### config.mk
export PLATFORM = ihp-sg13g2
export DESIGN_NAME = wave_capture_flat
export DESIGN_NICKNAME = d
export VERILOG_FILES = /design/src/rtl/wave_capture_if.sv /design/src/rtl/wave_capture.sv /design/src/flat_wrapper.sv
export SDC_FILE = /design/constraint.sdc
export NUM_CORES = 1
export LEC_CHECK = 0
export BUFFER_PORTS_ARGS = -buffer_cell sg13g2_buf_2
export CAP_MARGIN = 25
export CORE_MARGIN = 20
export CORE_UTILIZATION = 53
export CTS_CLUSTER_DIAMETER = 120
export DETAILED_ROUTE_END_ITERATION = 7
export PLACE_DENSITY = 0.89
export SETUP_SLACK_MARGIN = 0.15
export SLEW_MARGIN = 5
export SYNTH_ARGS = -nofsm -noshare
export SYNTH_HDL_FRONTEND = slang
export SYNTH_SLANG_ARGS = --single-unit
### constraint.sdc
create_clock -name clk -period 1.2 [get_ports clk]
set_input_delay 0.24 -clock clk [delete_from_list [all_inputs] [get_ports clk]]
set_output_delay 0.24 -clock clk [all_outputs]
set_load 0.02 [all_outputs]
### src/rtl/wave_capture_if.sv
// wave_capture_if: sample stream, display-idle and waveform-RAM write port
// for the wave_capture block.
//
// Handshake: new_sample_ready is a one-cycle strobe that qualifies
// new_sample_in in the same cycle. There is no ready/backpressure: every
// strobe is accepted. Strobes may arrive on consecutive cycles.
// write_enable is a one-cycle strobe that qualifies write_address and
// write_sample in the same cycle.
// state_dbg exposes the capture FSM state (0 ARMED, 1 ACTIVE, 2 WAIT).
interface wave_capture_if #(
  parameter int SAMPLE_W = 16,
  parameter int ADDR_W   = 9
);
  logic                       new_sample_ready;
  logic signed [SAMPLE_W-1:0] new_sample_in;
  logic                       wave_display_idle;
  logic [ADDR_W-1:0]          write_address;
  logic                       write_enable;
  logic [7:0]                 write_sample;
  logic                       read_index;
  logic [1:0]                 state_dbg;

  // Capture block side.
  modport slave (
    input  new_sample_ready,
    input  new_sample_in,
    input  wave_display_idle,
    output write_address,
    output write_enable,
    output write_sample,
    output read_index,
    output state_dbg
  );

  // Environment side: sample source, display and RAM.
  modport master (
    output new_sample_ready,
    output new_sample_in,
    output wave_display_idle,
    input  write_address,
    input  write_enable,
    input  write_sample,
    input  read_index,
    input  state_dbg
  );
endinterface

### src/rtl/wave_capture.sv
// wave_capture: writer side of a double-buffered 512x8 waveform RAM.
// Arms on a rising zero crossing of the audio stream, stores NUM_SAMPLES
// consecutive samples into the half the display is not reading, then
// swaps halves while the display is idle.
// Optional macro WAVE_CAPTURE_AUTOTRIG_EN: forces a trigger after
// AUTO_TRIG_SAMPLES strobes in ARMED so silent/DC input still refreshes.
module wave_capture #(
  parameter int SAMPLE_W          = 16,
  parameter int NUM_SAMPLES       = 256,
  parameter int AUTO_TRIG_SAMPLES = 1024
) (
  input  logic           clk,
  input  logic           reset,
  wave_capture_if.slave  cap_if
);

  localparam int CNT_W  = $clog2(NUM_SAMPLES);
  localparam int ADDR_W = CNT_W + 1;
  localparam logic [CNT_W-1:0] LAST_CNT = CNT_W'(NUM_SAMPLES - 1);

  // Holdoff counter is at least 11 bits wide so the default 1024 fits.
  localparam int HOLD_W_RAW = $clog2(AUTO_TRIG_SAMPLES + 1);
  localparam int HOLD_W     = (HOLD_W_RAW > 11) ? HOLD_W_RAW : 11;
  localparam logic [HOLD_W-1:0] HOLD_LAST = HOLD_W'(AUTO_TRIG_SAMPLES - 1);

  typedef enum logic [1:0] {
    ST_ARMED  = 2'd0,
    ST_ACTIVE = 2'd1,
    ST_WAIT   = 2'd2
  } state_e;

  state_e              state_q, state_d;
  logic [CNT_W-1:0]    count_q, count_d;
  logic                prev_msb_q, prev_msb_d;
  logic                read_index_q, read_index_d;
  logic                we_q, we_d;
  logic [ADDR_W-1:0]   addr_q, addr_d;
  logic [7:0]          data_q, data_d;

  logic                sample_msb;
  logic [7:0]          sample_fmt;
  logic                zero_cross;
  logic                auto_trig;

  // Offset-binary conversion of the top 8 bits: flip the sign bit.
  assign sample_msb = cap_if.new_sample_in[SAMPLE_W-1];
  assign sample_fmt = {~sample_msb, cap_if.new_sample_in[SAMPLE_W-2 -: 7]};
  // Negative-to-non-negative transition between consecutive strobes.
  assign zero_cross = cap_if.new_sample_ready & prev_msb_q & ~sample_msb;

`ifdef WAVE_CAPTURE_AUTOTRIG_EN
  logic [HOLD_W-1:0] holdoff_q, holdoff_d;

  // The AUTO_TRIG_SAMPLES-th strobe seen in ARMED fires a trigger.
  assign auto_trig = cap_if.new_sample_ready && (holdoff_q == HOLD_LAST);

  // Holdoff counts strobes only while ARMED; it is zero on every entry.
  always_comb begin
    holdoff_d = holdoff_q;
    if (state_q != ST_ARMED) begin
      holdoff_d = '0;
    end else if (cap_if.new_sample_ready && !zero_cross && !auto_trig) begin
      holdoff_d = holdoff_q + 1'b1;
    end else if (zero_cross || auto_trig) begin
      holdoff_d = '0;
    end
  end

  // Holdoff counter register.
  always_ff @(posedge clk) begin
    if (!reset) begin
      holdoff_q <= '0;
    end else begin
      holdoff_q <= holdoff_d;
    end
  end
`else
  logic unused_autotrig_cfg;
  assign unused_autotrig_cfg = ^HOLD_LAST;
  assign auto_trig = 1'b0;
`endif

  // Next-state and registered-output logic for the capture FSM.
  always_comb begin
    state_d      = state_q;
    count_d      = count_q;
    prev_msb_d   = prev_msb_q;
    read_index_d = read_index_q;
    we_d         = 1'b0;
    addr_d       = addr_q;
    data_d       = data_q;

    // Sign history tracks every strobe regardless of state.
    if (cap_if.new_sample_ready) begin
      prev_msb_d = sample_msb;
    end

    case (state_q)
      ST_ARMED: begin
        // The triggering sample is the first stored sample.
        if (zero_cross || auto_trig) begin
          we_d    = 1'b1;
          addr_d  = {~read_index_q, {CNT_W{1'b0}}};
          data_d  = sample_fmt;
          count_d = CNT_W'(1);
          state_d = ST_ACTIVE;
        end
      end
      ST_ACTIVE: begin
        if (cap_if.new_sample_ready) begin
          we_d   = 1'b1;
          addr_d = {~read_index_q, count_q};
          data_d = sample_fmt;
          if (count_q == LAST_CNT) begin
            count_d = '0;
            state_d = ST_WAIT;
          end else begin
            count_d = count_q + 1'b1;
          end
        end
      end
      ST_WAIT: begin
        // Swap halves only while the display is not drawing.
        if (cap_if.wave_display_idle) begin
          read_index_d = ~read_index_q;
          state_d      = ST_ARMED;
        end
      end
      default: begin
        state_d = ST_ARMED;
        count_d = '0;
      end
    endcase
  end

  // State and output registers; reset abandons any partial capture.
  always_ff @(posedge clk) begin
    if (!reset) begin
      state_q      <= ST_ARMED;
      count_q      <= '0;
      prev_msb_q   <= 1'b0;
      read_index_q <= 1'b0;
      we_q         <= 1'b0;
      addr_q       <= '0;
      data_q       <= '0;
    end else begin
      state_q      <= state_d;
      count_q      <= count_d;
      prev_msb_q   <= prev_msb_d;
      read_index_q <= read_index_d;
      we_q         <= we_d;
      addr_q       <= addr_d;
      data_q       <= data_d;
    end
  end

  assign cap_if.write_enable  = we_q;
  assign cap_if.write_address = addr_q;
  assign cap_if.write_sample  = data_q;
  assign cap_if.read_index    = read_index_q;
  assign cap_if.state_dbg     = state_q;

endmodule

### src/flat_wrapper.sv
// flat-port wrapper written by rule: the top's interface ports become plain ports
module wave_capture_flat 
#(
  parameter int SAMPLE_W          = 16,
  parameter int NUM_SAMPLES       = 256,
  parameter int AUTO_TRIG_SAMPLES = 1024
)
  (clk, reset, cap_if_new_sample_ready, cap_if_new_sample_in, cap_if_wave_display_idle, cap_if_write_address, cap_if_write_enable, cap_if_write_sample, cap_if_read_index, cap_if_state_dbg);
  wave_capture_if #(.SAMPLE_W(SAMPLE_W), .ADDR_W(9)) cap_if_i ();
  input  logic clk;
  input  logic reset;
  input wire logic [$bits(cap_if_i.new_sample_ready)-1:0] cap_if_new_sample_ready;
  input wire logic [$bits(cap_if_i.new_sample_in)-1:0] cap_if_new_sample_in;
  input wire logic [$bits(cap_if_i.wave_display_idle)-1:0] cap_if_wave_display_idle;
  output wire logic [$bits(cap_if_i.write_address)-1:0] cap_if_write_address;
  output wire logic [$bits(cap_if_i.write_enable)-1:0] cap_if_write_enable;
  output wire logic [$bits(cap_if_i.write_sample)-1:0] cap_if_write_sample;
  output wire logic [$bits(cap_if_i.read_index)-1:0] cap_if_read_index;
  output wire logic [$bits(cap_if_i.state_dbg)-1:0] cap_if_state_dbg;
  assign cap_if_i.new_sample_ready = cap_if_new_sample_ready;
  assign cap_if_i.new_sample_in = cap_if_new_sample_in;
  assign cap_if_i.wave_display_idle = cap_if_wave_display_idle;
  assign cap_if_write_address = cap_if_i.write_address;
  assign cap_if_write_enable = cap_if_i.write_enable;
  assign cap_if_write_sample = cap_if_i.write_sample;
  assign cap_if_read_index = cap_if_i.read_index;
  assign cap_if_state_dbg = cap_if_i.state_dbg;
  wave_capture #(.SAMPLE_W(SAMPLE_W), .NUM_SAMPLES(NUM_SAMPLES), .AUTO_TRIG_SAMPLES(AUTO_TRIG_SAMPLES)) u_core (.clk(clk), .reset(reset), .cap_if(cap_if_i));
endmodule
==> impl_metrics.tcl, run 1 <==
set metrics [dict create \
    status "complete, no violations" \
    cp.arrival_ns 1.05 \
    clock_path_buffers 2 \
    endpoint_kind "flip-flop" \
    synth_area_per_cell_um2 16.6 \
    grt_start_max_net_pins 9 \
    yosys.area_share.simple_pct 23.5 \
    r2r_setup_slack_ns 0.23 \
    drcViolationCount 0 \
    ys_ff_latch 30 \
    core_area_um2 4800 \
    yosysWarnings 1 \
    num_tap_cells 0 \
    worst_r2r_path_depth 5 \
    synth_comb_area_leader "simple AND/OR/NAND/NOR gates" \
    clockPowerShare_pct 25.8 \
    fin_crit_ns 0.971 \
    cap_viol_max_count 0 \
    p_switching_mw 0.313 \
    dieArea_um2 12300 \
    r2r_start "u_core.cap_if.state_dbg[1]" \
    drv_fanout 0 \
    synth-xor-area-share_pct 0.547 \
    via_count 1347 \
    hold_viol 0 \
    io_pins 41 \
    root_buffer "buf_4" \
    die_y_um 111 \
    tns_ns 0 \
    route.antenna.remaining_nets 0 \
    critPathKind "flip-flop to flip-flop" \
    cp_data_required_time_ns 1.27 \
    dp_cells 229 \
    r2r_end "u_core.cap_if.write_sample[1]" \
    relSlewSlack_pct 92.9 \
    first_pass_iters 4 \
    internal_power_mw 1.69 \
    grtUsageTotal_pct 6.09 \
    period_share_pct 80.9 \
    rsz0062_at_grt "yes" \
    cts_made_buffers 9 \
    routabilityCongestion 0.500 \
    p_seq_share_pct 68.8 \
    routed_wl_mm 5.19 \
    htreeDepth 3 \
    vias_per_cell 5.50 \
    min_path_cells 3 \
    die_w_um 111 \
    worst_pin_slew_ns 0.178 \
    syn_to_final_growth_pct 28.2 \
    muxShareOfSynthArea_pct 1.37 \
    insertion_delay_ns 0.22 \
    critPathMaxFanout 7 \
    n_antenna_cell 0 \
    netlist_instances 160 \
    yosysUniqueCellTypes 30 \
    holdBufCountCts 0 \
    ir_drop_mv 11.4 \
    min_from "cap_if_new_sample_in[11]" \
    drive_gt1_share_pct 23.7 \
    yosysTopAreaCell "dfrbpq_1" \
    nNetsFinal 265 \
    first_global_vias 1331 \
    min_to "u_core.cap_if.write_sample[3]" \
    power_frac_comb_pct 5.4 \
    tritoncts "built" \
    clk_pin_slew_ns 0.04 \
    yosys.area.top_type_share_pct 55.4 \
    cts_sinks 30 \
    dp.final_hpwl_mm 3.77 \
    p_per_area_nw_per_um2 590 \
    hold_path_class "primary input to flip-flop" \
    synth_area_leaders "dfrbpq_1 55%, nand2_1 7.9%, a21oi_1 6.2%, nand3_1 4.8%, o21ai_1 3.8%" \
    switching_share_pct 15.6 \
    grt_pass1_wl_mm 8.03 \
    fin_skew_ns 0.00645 \
    wl_per_cell_um 21.2 \
    io_buffers 32 \
    grt_antenna_before_repair 0 \
    dr.first_iter.drc_count 139 \
    num_rows 18 \
    grt-ovfl-total 0 \
    final_cells 245 \
    holdWs_ns 0.197 \
    synth.cell_area_um2 2650 \
    start_util_pct 55.3 \
    drv_slew 0 \
    synth_compound_area_share_pct 13.5 \
    setup_viol 0 \
    power_mw 2.01 \
    startpoint_type "flip-flop" \
    max_freq_mhz 1030 \
    leakage_nw 104 \
    seq_area_frac_synth_pct 55.4 \
]
cells in the final DEF, fill, tap and decap left out, types with 2 or more instances in the layout:
cell and n:
buf_2 37, tiehi 30, nand2_1 28, dfrbpq_1 26
a21oi_1 18, buf_1 15, nand3_1 14, o21ai_1 11
inv_1 11, buf_4 9, a22oi_1 5, nor2_1 5
nand2b_1 4, dfrbpq_2 4, nor2b_1 3, and2_1 3
nand3b_1 3, nor2b_2 2, mux2_1 2, nand4_1 2
per-layer routing:
layer,routed length [µm],up-vias,GRT usage [%]
Metal5,58,-,0
Metal2,2920,590,16.4
Metal4,144,5,0
Metal3,2070,40,8.91
Metal1,-,712,-
layout make-up:
cell class | count | area (µm²)
Sequential cell | 30 | 1480
Fill cell | 233 | 1400
Multi-Input combinational cell | 111 | 1040
Timing Repair Buffer | 53 | 468
Tie cell | 30 | 218
Clock buffer | 9 | 131
Inverter | 10 | 56.2
Clock inverter | 2 | 10.9
kinds of logic after synthesis:
logic type,after synthesis
xor gates and xnor gates,1
buffers and inverters,18
AOI/OAI and AO/OA,37
muxes,2
DFF,30
other,1
and+or+nand+nor,71
power groups by stage:
stage / clock, mW / sequential (mW) / combinational (mW)
2_1_floorplan: 0 / 1.40 / 0.0522
3_3_place_gp: 0 / 1.39 / 0.0967
3_5_place_dp: 0 / 1.39 / 0.0991
4_1_cts: 0.520 / 1.38 / 0.101
5_1_grt: 0.567 / 1.38 / 0.122
6_report: 0.518 / 1.38 / 0.109
how the worst max path moves through the flow:
| stage | startpoint | endpoint | cells after the start |
|---|---|---|---|
| 6_report | u_core.cap_if.state_dbg[1] | u_core.cap_if.write_sample[1] | 5 |
| 5_1_grt | u_core.prev_msb_q | u_core.cap_if.write_address[3] | 5 |
| 4_1_cts | u_core.cap_if.state_dbg[1] | u_core.cap_if.write_sample[4] | 5 |
| 3_5_place_dp | cap_if_new_sample_ready | u_core.cap_if.write_sample[3] | 6 |
| 3_3_place_gp | cap_if_new_sample_ready | u_core.cap_if.write_sample[1] | 6 |
| 2_1_floorplan | u_core.cap_if.state_dbg[0] | u_core.count_q[2] | 4 |
through the flow:
stage                     instance area [µm²]  worst slack, ns  utilization [%]
final                                    3400            0.229             70.9
after global routing                     3400            0.132             70.9
after CTS                                3340            0.161             69.6
after detailed placement                 3180           0.0239             66.3
after global placement                   3180           0.0826             66.3
after floorplan                          2860            0.208                -
registers in the layout (all words and copies together), names as in the netlist:
signal / cells
u_core.prev_msb_q: 1
u_core.cap_if.write_sample: 8
u_core.count_q: 8
u_core.cap_if.state_dbg: 2
u_core.cap_if.read_index: 1
u_core.cap_if.write_address: 9
u_core.cap_if.write_enable: 1
Yosys cell counts (all sizes together):
cell / count
nor2b: 5
nand4: 2
nand3: 14
and3: 1
a22oi: 5
tiehi: 1
nand3b: 3
a21oi: 19
o21ai: 11
nor2: 5
a221oi: 1
nand2b: 4
nand2: 29
xor2: 1
inv: 10
mux2: 2
dfrbpq: 30
nor3: 1
buf: 8
or3: 1
a21o: 1
nor4: 1
and2: 3
and4: 2
critical path: stages (launching register included):
cell	delay, ns
dfrbpq_2	0.23
nand2b_1	0.14
a21oi_2	0.15
buf_1	0.15
nand2_1	0.07
a21oi_1	0.09
timing repair:
action / CTS / global route
resized for setup: 0 / 12
setup endpoints to repair: 7 / 19
setup buffers: 2 / 3
pin swaps: 1 / 2
Note: power is estimated with default switching activity, not from simulation.
==> run 2: changes to the inputs <==
clock period = 1 ns   (was 1.2 ns; I/O delays follow)
==> run 2 against run 1 <==
The flow now finishes with violations (negative setup slack). Core utilization rose by 8.7 points. Clock skew grew 0.0023 ns. Cell count is 11% higher. Power rose by 26%. Critical path depth increased by 1. Wire length rose by 21%.
==> impl_metrics.tcl, run 2 (synthesis results as in run 1) <==
set metrics [dict create \
    root_buffer "buf_4" \
    rsz0062_at_grt "yes" \
    insertion_delay_ns 0.23 \
    min_from "cap_if_new_sample_in[9]" \
    place_area_um2 3260 \
    final_common_cell "buf_2" \
    first_global_vias 1399 \
    p_per_area_nw_per_um2 663 \
    io_buffers 32 \
    largest_reg_flops 9 \
    period_share_pct 100 \
    worstSetupStartpoint "u_core.cap_if.state_dbg[0]" \
    relSlewSlack_pct 92.4 \
    cp_common_cell "buf_2" \
    tritoncts "built" \
    critPathSlowestCell "dfrbpq_2" \
    clock_path_buffers 2 \
    critical-path-top-delay-family "buffers and inverters" \
    routabilityCongestion 0.500 \
    drv_fanout 0 \
    hold_viol 0 \
    critPathKind "flip-flop to flip-flop" \
    grt_pass1_wl_mm 8.69 \
    worst_pin_slew_ns 0.190 \
    setup_slack_ns -0.00270 \
    dp_cells 234 \
    endpoint_kind "flip-flop" \
    vias_per_cell 5.54 \
    wl_per_cell_um 23.1 \
    final_cell_mix "42 x buf_2, 30 x tiehi, 28 x buf_1" \
    critPathMaxFanout 5 \
    min_path_cells 3 \
    max_freq_mhz 997 \
    holdBufCountCts 0 \
    fin_crit_ns 1.00 \
    cp_data_required_time_ns 1.09 \
    stdcell_area_um2 3820 \
    fin_skew_ns 0.00874 \
    core_area_um2 4800 \
    first_pass_iters 4 \
    start_util_pct 55.3 \
    leakage_nw 92.9 \
    dp.final_hpwl_mm 3.83 \
    cap_viol_max_count 0 \
    crit_chain "buf_2 > o21ai_1 > buf_2 > buf_8 > nand2_1 > a21oi_1" \
    die_w_um 111 \
    tns_ns -0.00270 \
    routed_wl_mm 6.26 \
    dieArea_um2 12300 \
    dr.first_iter.drc_count 97 \
    htreeDepth 3 \
    max_stage_delay_ns 0.20 \
    grt_antenna_before_repair 0 \
    cts_made_buffers 9 \
    nFillCells 175 \
    grt-ovfl-total 0 \
    grt_start_max_net_pins 9 \
    num_rows 18 \
    drive_gt1_share_pct 36.2 \
    ir_drop_mv 8.57 \
    cts_sinks 30 \
    violations "negative setup slack" \
    num_tap_cells 0 \
    nNetsFinal 286 \
    n_antenna_cell 0 \
    worst_r2r_path_depth 6 \
    via_count 1502 \
    r2r_end "u_core.cap_if.write_sample[2]" \
    r2r_setup_slack_ns -0.003 \
    hold_path_class "primary input to flip-flop" \
    holdWs_ns 0.150 \
    drcViolationCount 0 \
    cp.arrival_ns 1.09 \
    min_to "u_core.cap_if.write_sample[1]" \
    clk_pin_slew_ns 0.04 \
    setup_viol 1 \
    status "finished, violations left" \
    r2r_start "u_core.cap_if.state_dbg[0]" \
    route.antenna.remaining_nets 0 \
    syn_to_final_growth_pct 44.0 \
    drv_slew 0 \
    io_pins 41 \
    die_y_um 111 \
    crit_buf_inv 3 \
    startpoint_type "flip-flop" \
    grtUsageTotal_pct 6.48 \
    final_cells 271 \
]
## run 2: changes by cell type in the layout (fill, tap and decap cells not counted), moves of 5 or more
| cell | previous run | this run |
|---|---|---|
| buf_2 | 37 | 42 |
| buf_1 | 15 | 28 |
| a21oi_2 | 1 | 6 |
| nand2_2 | 1 | 16 |
| buf_8 | 1 | 7 |
| nand2_1 | 28 | 13 |
| a21oi_1 | 18 | 13 |
## run 2: layout make-up
cell class	instances	area, µm²	share of cell area (%)
repair buffers	74	742	19.4
inverters	10	56.2	1.47
multi-input cells	111	1150	30.1
tie cells	30	218	5.70
flip-flops and latches	30	1480	38.7
clock buffers	14	167	4.37
clock inverters	2	10.9	0.285
## run 2: worst max-delay path by stage
stage | end | slack, ns | depth (start not counted)
floorplan | u_core.cap_if.state_dbg[0] | 0.06 | 5
global placement | u_core.cap_if.write_sample[2] | -0.03 | 6
detailed placement | u_core.cap_if.write_sample[0] | -0.05 | 6
CTS | u_core.cap_if.state_dbg[0] | 0.09 | 4
global route | u_core.cap_if.write_sample[0] | -0.04 | 7
finish | u_core.cap_if.write_sample[2] | -0.003 | 6
## run 2: layer usage
layer	wire, µm	GRT usage, %
Metal2	3560	17.9
Metal3	2410	9.21
Metal4	297	0
Metal5	0	0
## run 2: where the power goes
part / total [mW] / internal (mW) / switching (mW)
clock network: 0.713 / 0.391 / 0.322
logic: 0.164 / 0.0667 / 0.0975
registers: 1.66 / 1.65 / 0.00803
total: 2.53 / 2.11 / 0.428
## run 2: through the flow
step                utilization (%)  power (mW)  setup WS, ns
detailed placement             68.0        1.80       -0.0483
global route                   79.6        2.61       -0.0378
CTS                            76.1        2.51        0.0901
global placement               68.0        1.80       -0.0282
finish                         79.6        2.53      -0.00270
floorplan                         -        1.75        0.0638
## run 2: repair_timing
| item | 4_1_cts | 5_1_grt |
|---|---|---|
| resized for setup | 17 | 25 |
| pin swaps | 13 | 18 |
| setup buffers | 15 | 6 |
| endpoints found under the setup margin | 26 | 29 |
| endpoints found under the hold margin | 0 | 0 |
## run 2: tightest hold or removal path, delay by kind of cell
kind,cells,cell delay [ns]
AO/OA/AOI/OAI,1,0.05
buffers and inverters,1,0.06
AND/OR/NAND/NOR,1,0.03
